This design was run with a modified .lib file in place of the original IHP SG13G2 PDK's. Gate delays, capacitances and power were changed (see the excerpt below), so these are not the results of the original IHP SG13G2. The PDK's .lef, .gds and wire RC files are unchanged.

`config.mk`:
```
export PLATFORM = ihp-sg13g2
export DESIGN_NAME = reg_file_wb_flat
export DESIGN_NICKNAME = d
export VERILOG_FILES = /design/src/rtl/reg_file_wb_if.sv /design/src/rtl/reg_file_wb.sv /design/src/flat_wrapper.sv
export SDC_FILE = /design/constraint.sdc
export NUM_CORES = 2
export LEC_CHECK = 0
export BUFFER_PORTS_ARGS = -buffer_cell sg13g2_buf_4
export CORE_MARGIN = 24
export CORE_UTILIZATION = 35
export CTS_CLUSTER_SIZE = 7
export DETAILED_ROUTE_END_ITERATION = 10
export GPL_TIMING_DRIVEN = 1
export LIB_FILES = /design/modified/sg13g2_stdcell_typ_1p20V_25C.lib
export PLACE_DENSITY = 0.56
export SYNTH_ARGS = -nofsm -noshare
export SYNTH_HDL_FRONTEND = slang
export SYNTH_SLANG_ARGS = --single-unit
```
`constraint.sdc`:
```
create_clock -name clk -period 1.5 [get_ports clk]
set_input_delay 0.3 -clock clk [delete_from_list [all_inputs] [get_ports clk]]
set_output_delay 0.3 -clock clk [all_outputs]
set_load 0.02 [all_outputs]
```
`src/rtl/reg_file_wb_if.sv`:
```
// Decode/write-back side bus of the integer register file: write-back commit,
// two bypassed read ports and the pending-write scoreboard.
interface reg_file_wb_if #(
  parameter int XLEN = 32
);
  logic            Stall;
  logic            flush;
  logic            wb_en;
  logic [4:0]      wb_rd;
  logic [XLEN-1:0] wb_data;
  logic [4:0]      rs1_addr;
  logic [4:0]      rs2_addr;
  logic [XLEN-1:0] rs1_data;
  logic [XLEN-1:0] rs2_data;
  logic            sb_set;
  logic [4:0]      sb_set_rd;
  logic            rs1_busy;
  logic            rs2_busy;
  logic [5:0]      pend_cnt;

  modport master (
    output Stall, flush, wb_en, wb_rd, wb_data, rs1_addr, rs2_addr, sb_set, sb_set_rd,
    input  rs1_data, rs2_data, rs1_busy, rs2_busy, pend_cnt
  );

  modport slave (
    input  Stall, flush, wb_en, wb_rd, wb_data, rs1_addr, rs2_addr, sb_set, sb_set_rd,
    output rs1_data, rs2_data, rs1_busy, rs2_busy, pend_cnt
  );
endinterface

```
`src/rtl/reg_file_wb.sv`:
```
// Architectural register file with write-through bypass and a pending-write
// scoreboard (per-register busy bits plus a registered popcount).
module reg_file_wb #(
  parameter int XLEN    = 32,
  parameter int REG_NUM = 32
) (
  input  logic          clk,
  input  logic          rst,
  reg_file_wb_if.slave  bus
);

  logic [XLEN-1:0]    regs_q [REG_NUM];
  logic [REG_NUM-1:0] pend_q, pend_d;
  logic [5:0]         cnt_q, cnt_d;
  logic               wr_hit, set_hit, inc, dec;

  assign wr_hit  = bus.wb_en && (bus.wb_rd != 5'd0);
  assign set_hit = bus.sb_set && !bus.Stall && !bus.flush && (bus.sb_set_rd != 5'd0);

  // Set beats clear on the same index: the newly issued producer owns the bit.
  assign inc = set_hit && !pend_q[bus.sb_set_rd];
  assign dec = wr_hit && pend_q[bus.wb_rd] && !(set_hit && (bus.sb_set_rd == bus.wb_rd));

  always_comb begin
    pend_d = pend_q;
    cnt_d  = cnt_q + {5'd0, inc} - {5'd0, dec};
    if (wr_hit)  pend_d[bus.wb_rd]     = 1'b0;
    if (set_hit) pend_d[bus.sb_set_rd] = 1'b1;
    if (bus.flush) begin
      pend_d = '0;
      cnt_d  = '0;
    end
  end

  always_ff @(posedge clk or negedge rst) begin
    if (!rst) begin
      for (int i = 0; i < REG_NUM; i++) regs_q[i] <= '0;
      pend_q <= '0;
      cnt_q  <= '0;
    end else begin
      if (wr_hit) regs_q[bus.wb_rd] <= bus.wb_data;
      pend_q <= pend_d;
      cnt_q  <= cnt_d;
    end
  end

  always_comb begin
    bus.rs1_data = regs_q[bus.rs1_addr];
    if (bus.wb_en && (bus.wb_rd == bus.rs1_addr)) bus.rs1_data = bus.wb_data;
    if (bus.rs1_addr == 5'd0) bus.rs1_data = '0;
  end

  always_comb begin
    bus.rs2_data = regs_q[bus.rs2_addr];
    if (bus.wb_en && (bus.wb_rd == bus.rs2_addr)) bus.rs2_data = bus.wb_data;
    if (bus.rs2_addr == 5'd0) bus.rs2_data = '0;
  end

  // A write presented this cycle resolves the hazard immediately via bypass.
  assign bus.rs1_busy = (bus.rs1_addr != 5'd0) && pend_q[bus.rs1_addr]
                        && !(bus.wb_en && (bus.wb_rd == bus.rs1_addr));
  assign bus.rs2_busy = (bus.rs2_addr != 5'd0) && pend_q[bus.rs2_addr]
                        && !(bus.wb_en && (bus.wb_rd == bus.rs2_addr));
  assign bus.pend_cnt = cnt_q;

endmodule
```
`src/flat_wrapper.sv`:
```
// flat-port wrapper written by rule: the top's interface ports become plain ports
module reg_file_wb_flat 
#(
  parameter int XLEN    = 32,
  parameter int REG_NUM = 32
)
  (clk, rst, bus_Stall, bus_flush, bus_wb_en, bus_wb_rd, bus_wb_data, bus_rs1_addr, bus_rs2_addr, bus_sb_set, bus_sb_set_rd, bus_rs1_data, bus_rs2_data, bus_rs1_busy, bus_rs2_busy, bus_pend_cnt);
  reg_file_wb_if #(.XLEN(XLEN)) bus_i ();
  input  logic clk;
  input  logic rst;
  input wire logic [$bits(bus_i.Stall)-1:0] bus_Stall;
  input wire logic [$bits(bus_i.flush)-1:0] bus_flush;
  input wire logic [$bits(bus_i.wb_en)-1:0] bus_wb_en;
  input wire logic [$bits(bus_i.wb_rd)-1:0] bus_wb_rd;
  input wire logic [$bits(bus_i.wb_data)-1:0] bus_wb_data;
  input wire logic [$bits(bus_i.rs1_addr)-1:0] bus_rs1_addr;
  input wire logic [$bits(bus_i.rs2_addr)-1:0] bus_rs2_addr;
  input wire logic [$bits(bus_i.sb_set)-1:0] bus_sb_set;
  input wire logic [$bits(bus_i.sb_set_rd)-1:0] bus_sb_set_rd;
  output wire logic [$bits(bus_i.rs1_data)-1:0] bus_rs1_data;
  output wire logic [$bits(bus_i.rs2_data)-1:0] bus_rs2_data;
  output wire logic [$bits(bus_i.rs1_busy)-1:0] bus_rs1_busy;
  output wire logic [$bits(bus_i.rs2_busy)-1:0] bus_rs2_busy;
  output wire logic [$bits(bus_i.pend_cnt)-1:0] bus_pend_cnt;
  assign bus_i.Stall = bus_Stall;
  assign bus_i.flush = bus_flush;
  assign bus_i.wb_en = bus_wb_en;
  assign bus_i.wb_rd = bus_wb_rd;
  assign bus_i.wb_data = bus_wb_data;
  assign bus_i.rs1_addr = bus_rs1_addr;
  assign bus_i.rs2_addr = bus_rs2_addr;
  assign bus_i.sb_set = bus_sb_set;
  assign bus_i.sb_set_rd = bus_sb_set_rd;
  assign bus_rs1_data = bus_i.rs1_data;
  assign bus_rs2_data = bus_i.rs2_data;
  assign bus_rs1_busy = bus_i.rs1_busy;
  assign bus_rs2_busy = bus_i.rs2_busy;
  assign bus_pend_cnt = bus_i.pend_cnt;
  reg_file_wb #(.XLEN(XLEN), .REG_NUM(REG_NUM)) u_core (.clk(clk), .rst(rst), .bus(bus_i));
endmodule
```
`ihp-sg13g2_excerpts/config.mk`:
```
# Excerpt of ihp-sg13g2/config.mk
# The design's config.mk overrides what is set with ?=.
export DONT_USE_CELLS += \
sg13g2_lgcp_1 \
sg13g2_sighold \
sg13g2_slgcp_1 \
sg13g2_dfrbp_2
export CORE_MARGIN ?= 17.5
export PLACE_DENSITY ?= 0.65
export MIN_ROUTING_LAYER    ?= Metal2
export MAX_ROUTING_LAYER    ?= Metal5
```
`ihp-sg13g2_excerpts/tech.lef`:
```
# Excerpt of ihp-sg13g2/lef/sg13g2_tech.lef
LAYER Metal1
  TYPE ROUTING ;
  DIRECTION HORIZONTAL ;
  PITCH 0.42 ;
  WIDTH 0.16 ;
END Metal1
LAYER Metal2
  TYPE ROUTING ;
  DIRECTION VERTICAL ;
  PITCH 0.48 ;
  WIDTH 0.20 ;
END Metal2
LAYER Metal3
  TYPE ROUTING ;
  DIRECTION HORIZONTAL ;
  PITCH 0.42 ;
  WIDTH 0.20 ;
END Metal3
LAYER Metal4
  TYPE ROUTING ;
  DIRECTION VERTICAL ;
  PITCH 0.48 ;
  WIDTH 0.20 ;
END Metal4
LAYER Metal5
  TYPE ROUTING ;
  DIRECTION HORIZONTAL ;
  PITCH 0.42 ;
  WIDTH 0.20 ;
END Metal5
# Excerpt of ihp-sg13g2/lef/sg13g2_stdcell.lef
SITE CoreSite
  CLASS CORE ;
  SIZE 0.48 BY 3.78 ;
END CoreSite
```
`ihp-sg13g2_excerpts/setRC.tcl`:
```
# Excerpt of ihp-sg13g2/setRC.tcl
# Resistance in kohm and capacitance in pF, per um of wire. Final timing uses extracted values instead.
set_layer_rc -layer Metal2 -resistance 2.53519E-03 -capacitance 1.69121E-04
set_layer_rc -layer Metal3 -resistance 1.54329E-03 -capacitance 1.82832E-04
set_layer_rc -layer Metal4 -resistance 6.31424E-04 -capacitance 1.66454E-04
set_layer_rc -layer Metal5 -resistance 6.84051E-04 -capacitance 8.57431E-05
set_wire_rc -signal -resistance 2.07259E-03 -capacitance 1.73072E-04
set_wire_rc -clock -resistance 2.48603E-03 -capacitance 1.44812E-04
```
`ihp-sg13g2_excerpts/modified/cells.lib`:
```
/* Modified .lib (not the original IHP SG13G2 values) */
/* An excerpt, not the whole library; the values are the modified ones that the flow read. Cells:
   for some kinds of gate, the type with the most instances after synthesis. It also covers part of
   the worst setup path after synthesis. Some of that path's arcs have their delay table, with only
   the index points near the path's slews and loads. Of an arc's conditions, only those that set its
   delay on the path are kept. Further tables are examples, with their first few index points only.
   Everything else is left out. */
/* /design/modified/sg13g2_stdcell_typ_1p20V_25C.lib (modified) */
library (sg13g2_stdcell_typ_1p20V_25C) {
  delay_model : table_lookup;
  capacitive_load_unit (1,pf);
  leakage_power_unit : "1pW";
  time_unit : "1ns";
  voltage_unit : "1V";
  nom_voltage : 1.2;
  power_lut_template (POWER_7x7ds1) {
    variable_1 : input_transition_time;
    variable_2 : total_output_net_capacitance;
  }
  lu_table_template (TIMING_DELAY_7x7ds1) {
    variable_1 : input_net_transition;
    variable_2 : total_output_net_capacitance;
  }
  power_lut_template (passive_POWER_7x1ds1) {
    variable_1 : input_transition_time;
  }
  cell (sg13g2_a21oi_1) {
    area : 9.072;
    pin (Y) {
      direction : "output";
      function : "!((A1*A2)+B1)";
      timing () {
        related_pin : "A2";
        timing_sense : negative_unate;
        timing_type : combinational;
        cell_fall (TIMING_DELAY_7x7ds1) {
          index_1 ("0.0186, 0.0966");
          index_2 ("0.001, 0.0234");
          values ( \
            "0.0376047, 0.118889", \
            "0.0623717, 0.151001" \
          );
        }
      }
    }
    pin (A1) {
      direction : "input";
      capacitance : 0.002381;
    }
    pin (A2) {
      direction : "input";
      capacitance : 0.0024091;
    }
    pin (B1) {
      direction : "input";
      capacitance : 0.00227385;
    }
  }
  cell (sg13g2_a22oi_1) {
    area : 10.8486;
    cell_leakage_power : 156.917;
    pin (Y) {
      direction : "output";
      function : "!((A1*A2)+(B1*B2))";
    }
    pin (A1) {
      direction : "input";
      capacitance : 0.00245185;
    }
    pin (A2) {
      direction : "input";
      capacitance : 0.0024456;
    }
    pin (B1) {
      direction : "input";
      capacitance : 0.00239992;
    }
    pin (B2) {
      direction : "input";
      capacitance : 0.00238216;
    }
  }
  cell (sg13g2_and2_1) {
    area : 9.072;
    cell_leakage_power : 163.756;
    pin (X) {
      direction : "output";
      function : "(A*B)";
      timing () {
        related_pin : "A";
        timing_sense : positive_unate;
        timing_type : combinational;
        cell_rise (TIMING_DELAY_7x7ds1) {
          index_1 ("0.0186, 0.0966");
          index_2 ("0.001, 0.0234, 0.039");
          values ( \
            "0.0583418, 0.118872, 0.157331", \
            "0.0866687, 0.148056, 0.186447" \
          );
        }
      }
    }
    pin (A) {
      direction : "input";
      capacitance : 0.00203405;
    }
    pin (B) {
      direction : "input";
      capacitance : 0.0020289;
    }
  }
  cell (sg13g2_buf_1) {
    area : 7.2576;
    cell_leakage_power : 207.396;
    pin (X) {
      direction : "output";
      function : "A";
      internal_power () {
        related_pin : "A";
        rise_power (POWER_7x7ds1) {
          index_1 ("0.0186, 0.0966, 0.174");
          index_2 ("0.001, 0.0234");
          values ( \
            "0.00445725, 0.00477705", \
            "0.00424558, 0.00450771", \
            "0.00427521, 0.0044675" \
          );
        }
      }
    }
    pin (A) {
      direction : "input";
      capacitance : 0.00224076;
    }
  }
  cell (sg13g2_buf_2) {
    area : 9.072;
    pin (X) {
      direction : "output";
      function : "A";
      timing () {
        related_pin : "A";
        timing_sense : positive_unate;
        timing_type : combinational;
        cell_rise (TIMING_DELAY_7x7ds1) {
          index_1 ("0.0186, 0.0966");
          index_2 ("0.001, 0.0468, 0.078, 0.1296, 0.216");
          values ( \
            "0.0370051, 0.0832933, 0.112178, 0.159666, 0.239128", \
            "0.0617155, 0.108717, 0.13757, 0.185025, 0.264334" \
          );
        }
      }
    }
    pin (A) {
      direction : "input";
      capacitance : 0.00259307;
    }
  }
  cell (sg13g2_dfrbpq_1) {
    area : 48.9888;
    cell_leakage_power : 627.935;
    pin (Q) {
      direction : "output";
      function : "IQ";
      timing () {
        related_pin : "CLK";
        timing_sense : non_unate;
        timing_type : rising_edge;
        cell_rise (TIMING_DELAY_7x7ds1) {
          index_1 ("0.0186, 0.0966");
          index_2 ("0.001, 0.0234");
          values ( \
            "0.148496, 0.210478", \
            "0.184189, 0.246717" \
          );
        }
      }
    }
    pin (CLK) {
      direction : "input";
      capacitance : 0.00202187;
      internal_power () {
        rise_power (passive_POWER_7x1ds1) {
          index_1 ("0.0186, 0.0966");
          values ( \
            "0.0086165, 0.00831519" \
          );
        }
      }
    }
    pin (D) {
      direction : "input";
      capacitance : 0.00103632;
    }
    pin (RESET_B) {
      direction : "input";
      capacitance : 0.00371326;
    }
    ff (IQ,IQN) {
      clear : "RESET_B'";
      clocked_on : "CLK";
      next_state : "D";
    }
  }
  cell (sg13g2_inv_1) {
    area : 5.4432;
    cell_leakage_power : 75.6038;
    pin (Y) {
      direction : "output";
      function : "!(A)";
      timing () {
        related_pin : "A";
        timing_sense : negative_unate;
        timing_type : combinational;
        cell_rise (TIMING_DELAY_7x7ds1) {
          index_1 ("0.0186, 0.0966");
          index_2 ("0.001, 0.0234");
          values ( \
            "0.0123388, 0.0509381", \
            "0.0239, 0.0764274" \
          );
        }
      }
    }
    pin (A) {
      direction : "input";
      capacitance : 0.00212191;
    }
  }
  cell (sg13g2_mux2_1) {
    area : 18.144;
    cell_leakage_power : 285.753;
    pin (X) {
      direction : "output";
      function : "(!S*A0)+(S*A1)";
      timing () {
        related_pin : "A1";
        timing_sense : positive_unate;
        timing_type : combinational;
        cell_fall (TIMING_DELAY_7x7ds1) {
          index_1 ("0.0186, 0.0966");
          index_2 ("0.001, 0.0234, 0.039");
          values ( \
            "0.100873, 0.178639, 0.217656", \
            "0.133822, 0.212614, 0.251835" \
          );
        }
      }
      internal_power () {
        related_pin : "S";
        rise_power (POWER_7x7ds1) {
          index_1 ("0.0186, 0.0966, 0.174");
          index_2 ("0.001, 0.0234");
          values ( \
            "0.00553683, 0.005769", \
            "0.00548111, 0.00570151", \
            "0.00546208, 0.00563929" \
          );
        }
      }
    }
    pin (A0) {
      direction : "input";
      capacitance : 0.00258591;
    }
    pin (A1) {
      direction : "input";
      capacitance : 0.00268269;
    }
    pin (S) {
      direction : "input";
      capacitance : 0.00469679;
    }
  }
  cell (sg13g2_mux4_1) {
    area : 38.1024;
    pin (X) {
      direction : "output";
      function : "(A0*(!S0*!S1))+(A1*(S0*!S1))+(A2*(!S0*S1))+(A3*(S0*S1))";
      timing () {
        related_pin : "A3";
        timing_sense : positive_unate;
        timing_type : combinational;
        cell_fall (TIMING_DELAY_7x7ds1) {
          index_1 ("0.0186, 0.0966");
          index_2 ("0.001, 0.0234, 0.039");
          values ( \
            "0.178512, 0.262695, 0.304337", \
            "0.210317, 0.294353, 0.336264" \
          );
        }
      }
      timing () {
        related_pin : "S0";
        timing_sense : negative_unate;
        timing_type : combinational;
        when : "(A2 * !A3 * S1)";
        cell_fall (TIMING_DELAY_7x7ds1) {
          index_1 ("0.0186, 0.0966, 0.174");
          index_2 ("0.001, 0.0234");
          values ( \
            "0.202628, 0.28681", \
            "0.243805, 0.32784", \
            "0.270072, 0.354016" \
          );
        }
      }
    }
    pin (A0) {
      direction : "input";
      capacitance : 0.00258763;
    }
    pin (A1) {
      direction : "input";
      capacitance : 0.00256656;
    }
    pin (A2) {
      direction : "input";
      capacitance : 0.00258638;
    }
    pin (A3) {
      direction : "input";
      capacitance : 0.00264381;
    }
    pin (S0) {
      direction : "input";
      capacitance : 0.00767137;
    }
    pin (S1) {
      direction : "input";
      capacitance : 0.00466679;
    }
  }
  cell (sg13g2_nand2_1) {
    area : 7.2576;
    cell_leakage_power : 125.931;
    pin (Y) {
      direction : "output";
      function : "!(A*B)";
      timing () {
        related_pin : "B";
        timing_sense : negative_unate;
        timing_type : combinational;
        cell_rise (TIMING_DELAY_7x7ds1) {
          index_1 ("0.0186, 0.0966");
          index_2 ("0.001, 0.0234, 0.039");
          values ( \
            "0.0180058, 0.0613612, 0.0908045", \
            "0.0355209, 0.0907616, 0.121049" \
          );
        }
      }
    }
    pin (A) {
      direction : "input";
      capacitance : 0.00253962;
    }
    pin (B) {
      direction : "input";
      capacitance : 0.00262075;
    }
  }
  cell (sg13g2_nor2_1) {
    area : 7.2576;
    cell_leakage_power : 106.142;
    pin (Y) {
      direction : "output";
      function : "!(A+B)";
      timing () {
        related_pin : "A";
        timing_sense : negative_unate;
        timing_type : combinational;
        cell_rise (TIMING_DELAY_7x7ds1) {
          index_1 ("0.0186, 0.0966, 0.174");
          index_2 ("0.001, 0.0234, 0.039");
          values ( \
            "0.029783, 0.122771, 0.186514", \
            "0.0465835, 0.144868, 0.208826", \
            "0.0557123, 0.164149, 0.228922" \
          );
        }
      }
    }
    pin (A) {
      direction : "input";
      capacitance : 0.00301027;
    }
    pin (B) {
      direction : "input";
      capacitance : 0.00288987;
    }
  }
  cell (sg13g2_o21ai_1) {
    area : 9.072;
    cell_leakage_power : 184.894;
    pin (Y) {
      direction : "output";
      function : "!((A1+A2)*B1)";
      timing () {
        related_pin : "A1";
        timing_sense : negative_unate;
        timing_type : combinational;
        cell_rise (TIMING_DELAY_7x7ds1) {
          index_1 ("0.0186, 0.0966, 0.174");
          index_2 ("0.001, 0.0234");
          values ( \
            "0.0621626, 0.207973", \
            "0.0886739, 0.23811", \
            "0.105912, 0.263901" \
          );
        }
      }
    }
    pin (A1) {
      direction : "input";
      capacitance : 0.00350641;
    }
    pin (A2) {
      direction : "input";
      capacitance : 0.00347422;
    }
    pin (B1) {
      direction : "input";
      capacitance : 0.00333802;
    }
  }
  cell (sg13g2_or3_1) {
    area : 12.7008;
    cell_leakage_power : 175.569;
    pin (X) {
      direction : "output";
      function : "(A+B+C)";
      timing () {
        related_pin : "A";
        timing_sense : positive_unate;
        timing_type : combinational;
        cell_rise (TIMING_DELAY_7x7ds1) {
          index_1 ("0.0186, 0.0966, 0.174");
          index_2 ("0.001, 0.0234, 0.039");
          values ( \
            "0.0432528, 0.088572, 0.117858", \
            "0.0706461, 0.11623, 0.145488", \
            "0.0892701, 0.135585, 0.164819" \
          );
        }
      }
    }
    pin (A) {
      direction : "input";
      capacitance : 0.00243858;
    }
    pin (B) {
      direction : "input";
      capacitance : 0.00237597;
    }
    pin (C) {
      direction : "input";
      capacitance : 0.0022589;
    }
  }
  cell (sg13g2_xor2_1) {
    area : 14.5152;
    cell_leakage_power : 266.136;
    pin (X) {
      direction : "output";
      function : "(A^B)";
      timing () {
        related_pin : "A";
        timing_sense : non_unate;
        timing_type : combinational;
        cell_rise (TIMING_DELAY_7x7ds1) {
          index_1 ("0.0186, 0.0966, 0.174");
          index_2 ("0.001, 0.0234, 0.039");
          values ( \
            "0.0387593, 0.12584, 0.185482", \
            "0.0576441, 0.147686, 0.207522", \
            "0.069201, 0.166076, 0.226412" \
          );
        }
      }
    }
    pin (A) {
      direction : "input";
      capacitance : 0.00482603;
    }
    pin (B) {
      direction : "input";
      capacitance : 0.00431391;
    }
  }
}
```
(results with the modified .lib)
# Use of the excerpt's cells after synthesis
[synth_cells_by_type]
columns = ["lib_cell", "n", "total_area_um2"]
rows = [
  ["mux2_1", 1109, 20121.7],
  ["dfrbpq_1", 1030, 50458.5],
  ["mux4_1", 567, 21604.1],
  ["buf_1", 353, 2561.9],
  ["buf_2", 171, 1551.3],
  ["nand2_1", 111, 805.6],
  ["nor2_1", 107, 776.6],
  ["a22oi_1", 97, 1052.3],
  ["a21oi_1", 74, 671.3],
  ["inv_1", 58, 315.7],
  ["o21ai_1", 54, 489.9],
  ["and2_1", 11, 99.8],
  ["xor2_1", 8, 116.1],
  ["or3_1", 3, 38.1],
  ["other types (22)", 273, 3037.3],
  ["all cells", 4026, 103700.2],
]

# Worst setup path after synthesis, arc by arc
# OpenSTA, ideal clock, no wires.
[synth_path_start]
path_kind = "input to output"
port_arrival_ns = 0.3000
[synth_arcs]
columns = ["lib_cell", "arc", "edge_in_out", "input_slew_ns", "load_pF", "cell_delay_ns", "t_out_ns"]
rows = [
  ["buf_2", "A -> X", "rise -> rise", 0.0000, 0.0128, 0.0430, 0.3430],
  ["buf_2", "A -> X", "rise -> rise", 0.0246, 0.0232, 0.0614, 0.4044],
  ["buf_2", "A -> X", "rise -> rise", 0.0385, 0.0914, 0.1310, 0.5354],
  ["mux4_1", "S0 -> X", "rise -> fall", 0.1282, 0.0026, 0.2606, 0.7959],
  ["mux4_1", "A3 -> X", "fall -> fall", 0.0397, 0.0026, 0.1933, 0.9892],
  ["mux2_1", "A1 -> X", "fall -> fall", 0.0429, 0.0025, 0.1164, 1.1056],
  ["nand2_1", "B -> Y", "fall -> rise", 0.0358, 0.0024, 0.0248, 1.1304],
  ["a21oi_1", "A2 -> Y", "rise -> fall", 0.0191, 0.0200, 0.1068, 1.2372],
]
[synth_capture]
arrival_ns = 1.2372
t_required_ns = 1.2000
slack_ns = -0.0372

(results with the modified .lib)
==> results by group <==
Global route
  • Vias in the first global route: just over 40,000
  • Largest net degree at the start of global routing: 17
  • GRT overflow: 0
  • Overall Global Routing Usage: 9.81%
  • First-pass GRT wire length: ~380,000 um
  • Initial antenna violation count: 3

Min path
  • Hold Path End: u_core.pend_q[31]$_DFF_PN0_
  • Worst hold path type: input pin to register
  • Min-Delay Startpoint: bus_flush
  • Hold depth: 2

Place
  • Port buffer count: 129
  • GP Congestion: 0.477
  • DP Worst Slack: -342 ps
  • HPWL after DPL: slightly above 200,000 um

STA
  • Slew Limit Headroom: between 80 and 90%
  • Crit share post-route: 110%
  • Skew final: between 9 and 10 ps
  • Final Max Tran Viols: 0
  • Fmax: around 0.61 GHz
  • RSZ-0062 raised after global routing: true
  • Final worst setup slack: -147 ps
  • Hold Fails Final Rpt: 0
  • Final setup fails: 66
  • Post-layout min period: about 1600 ps
  • Worst hold slack: approximately 140 ps
  • Worst slew pin tran: roughly 350 ps
  • Pins over their fanout limit: 2

Detailed routing
  • ANT nets after route: 0
  • DRT Metal2 WL: approximately 140,000 um
  • DR vias: roughly 38,000
  • Drt via density: 7.61
  • Final Routed Wirelength: 274,000 um
  • DRT iter0 DRCs: 1,958
  • Residual DRC: 0
  • Drt wl/cell: approximately 55 um
  • Metal3 routed wirelength: roughly 130,000 um
  • Metal4 wire len: approximately 6300 um
  • First-pass iteration count of the detailed router: 5

Finish
  • Area of the multi-input gates: 48,900 um2
  • Final net count: 5,071
  • Fill count: 16,300
  • Area growth syn-to-layout: 23.8%
  • Register Area: 50,800 um2
  • Share of cells above drive strength 1: between 20 and 25%

Worst setup path
  • Setup CP Type: input pin to output pin
  • Worst r2r src: u_core.pend_q[6]$_DFF_PN0_
  • Worst Path Required: approximately 1200 ps
  • R2r setup slk: ~200 ps
  • Critical R2R Capture: u_core.bus.pend_cnt[3]$_DFF_PN0_
  • CP Capture Type: output pin
  • Worst Path Max Fanout: 6
  • Critical Path, Cell by Cell: buf_16 -> buf_16 -> buf_8 -> buf_16 -> buf_16 -> mux4_1 -> mux4_1 -> nand2b_1 -> a22oi_1 -> buf_4 -> nor2_2 -> buf_8
  • CP max-delay cell: mux4_1
  • Arrival time of the worst setup path: about 1400 ps
  • Critical Path Source Type: input pin
  • Worst reg2reg path depth: 7
  • CP most frequent cell: buf_16
  • Max stage delay on crit path: around 230 ps

Floorplan
  • Tapcells: 0
  • IO Pins: 130
  • Core Rows: between 100 and 150
  • Initial Utilization: 35.2%
  • CORE AREA: roughly 290,000 um2
  • Die area: 351,000 um2
  • Die height: a little under 600 um
  • Die width: just under 600 um

Power and ir drop
  • P_leak: 15,300 nW
  • P per Cell Area: 556 nW/um2
  • Peak supply drop: roughly 0.0096 V

Run
  • Max cap viols: 0

Clock tree
  • CTS tree: built
  • Reg clk slew, reported paths: 20 ps
  • CTS Buf Count: between 150 and 200
  • Clock Tree Root: buf_16
  • Worst-Skew Late Latency: 270 ps
  • CTS max path bufs: 4
  • # clock sinks: roughly 1,000
  • H-tree levels: 5

Synth
  • Net count after synthesis: 4,084
  • Dominant synthesized flop cell: dfrbpq_1
  • Xor and xnor area share after synthesis: less than 1%
  • Compound-gate portion of the synthesized area: approximately 2.7%
  • Main combinational cell family by area after synthesis: multiplexers
  • Cells after Synth: about 4,000
  • Syn Area/Cell: about 26 um2
  • Synthesized cell area: between 100,000 and 150,000 um2
  • Flops & latches, synth: roughly 1,000
  • Synth area leaders: dfrbpq_1 49%, mux4_1 21%, mux2_1 19%
  • Register area share after synthesis: about half
  • Post-synthesis simple-gate area fraction: 3.51%
  • Yosys warns: 1
  • Distinct cells, synth: 36
  • Mux contribution to synthesized area: about two fifths
  • Biggest area consumer among synthesized cells: dfrbpq_1
  • Synth top area share: about 49%

Outcome
  • Failing checks: max-fanout violations, negative setup slack
  • Status: finished with violations
-- synth_stat cells, types with 5 or more instances --
cell type / instances
nor2_1: 107
mux2_1: 1109
and2_1: 11
buf_4: 15
buf_1: 353
mux4_1: 567
o21ai_1: 54
buf_8: 7
a22oi_1: 97
a21oi_1: 74
nor4_1: 7
and3_1: 6
xor2_1: 8
nor3_1: 21
a221oi_1: 36
nand4_1: 5
buf_2: 171
nand2_1: 111
dfrbpq_1: 1030
nand3_1: 51
nor2b_1: 27
inv_1: 58
nand2b_1: 72
xnor2_1: 7
-- area by class of cell --
| class | instances | area share (%) |
|---|---|---|
| Antenna cell | 3 | 0.0127 |
| Timing Repair Buffer | 1335 | 14.7 |
| Clock buffer | 210 | 7.40 |
| Inverter | 58 | 0.246 |
| Sequential cell | 1030 | 39.5 |
| Clock inverter | 1 | 0.00424 |
| Multi-Input combinational cell | 2391 | 38.1 |
-- cells in the final DEF (no fill, tap or decap), types with 3 or more instances in the layout --
cell type	netlist	final
nand2_2	0	18
nand3_1	51	51
nand4_1	5	5
mux2_1	1109	1107
buf_8	7	241
nand2_1	111	93
buf_2	171	226
xnor2_1	7	7
buf_1	353	578
and3_1	6	6
and2_1	11	10
nor3_2	0	7
nor2_1	107	100
nor2b_1	27	24
buf_16	1	299
buf_4	15	201
inv_1	58	59
xor2_1	8	8
a221oi_1	36	36
nor3_1	21	14
antennanp	0	3
a21oi_1	74	19
nor2_2	1	8
nor4_1	7	5
or3_1	3	3
nor2b_2	1	4
o21ai_1	54	54
dfrbpq_2	0	170
a22oi_1	97	97
nand3b_1	3	3
nand2b_1	72	71
mux4_1	567	567
or2_1	3	3
dfrbpq_1	1030	860
a21oi_2	2	57
-- repair_timing --
item                       in CTS  in global routing
setup buffers                  62                 60
pin swaps                     143                 94
resized for setup             357                203
hold buffers                    0                  0
cloned                          0                  0
setup endpoints to repair      66                 66
-- worst max path at each step --
| stage | startpoint | end | slack (ps) | cells after the start |
|---|---|---|---|---|
| CTS | bus_rs2_addr[2] | bus_rs2_data[1] | -180 | 9 |
| detailed placement | bus_rs2_addr[2] | bus_rs2_data[1] | -340 | 12 |
| floorplan | bus_rs2_addr[2] | bus_rs2_data[10] | -30 | 8 |
| global placement | bus_rs2_addr[2] | bus_rs2_data[0] | -360 | 12 |
| finish | bus_rs1_addr[2] | bus_rs1_data[11] | -150 | 12 |
| global route | u_core.regs_q[385]$_DFFE_PN0P_ | bus_rs2_data[1] | -310 | 6 |
-- flip-flops by register name (all words and copies together), names as in the netlist --
| register | cells |
|---|---|
| u_core.pend_q | 32 |
| u_core.regs_q | 992 |
| u_core.bus.pend_cnt | 6 |
-- cells by family after synthesis --
logic type,Yosys count
multiplexers,1676
flip-flops,1030
buffers and inverters,605
AND/OR/NAND/NOR,434
AO/OA/AOI/OAI,266
XOR/XNOR,15
-- metal layers --
| layer | global-route usage, % | up-vias | share of wire, % |
|---|---|---|---|
| Metal5 | 0 | - | 0.0080 |
| Metal1 | - | 18700 | - |
| Metal2 | 22.7 | 18900 | 51 |
| Metal4 | 0.267 | 8 | 2.3 |
| Metal3 | 16.8 | 693 | 47 |
-- worst max-delay path: cells and delay by family --
family,cells,cell delay [ps]
muxes,2,430
buffers and inverters,7,370
AOI/OAI and AO/OA,1,150
and+or+nand+nor,2,70
-- metrics by stage --
step	cell area, um2	instances	power (W)	TNS [ps]	utilization, %
2_1_floorplan	104000	4026	0.0417	-740	-
3_3_place_gp	114000	4712	0.0458	-13110	38.7
3_5_place_dp	114000	4712	0.0458	-13100	38.7
4_1_cts	127000	4973	0.0710	-8960	43.3
5_1_grt	128000	5025	0.0737	-13550	43.6
6_report	128000	5028	0.0714	-5500	43.6
-- where the power goes --
part	switching [W]	internal, W	total [W]
Combinational	0.00431	0.00540	0.00971
Clock	0.00876	0.0159	0.0246
Sequential	0.00252	0.0345	0.0370
Note: power is estimated with default switching activity, not from simulation.
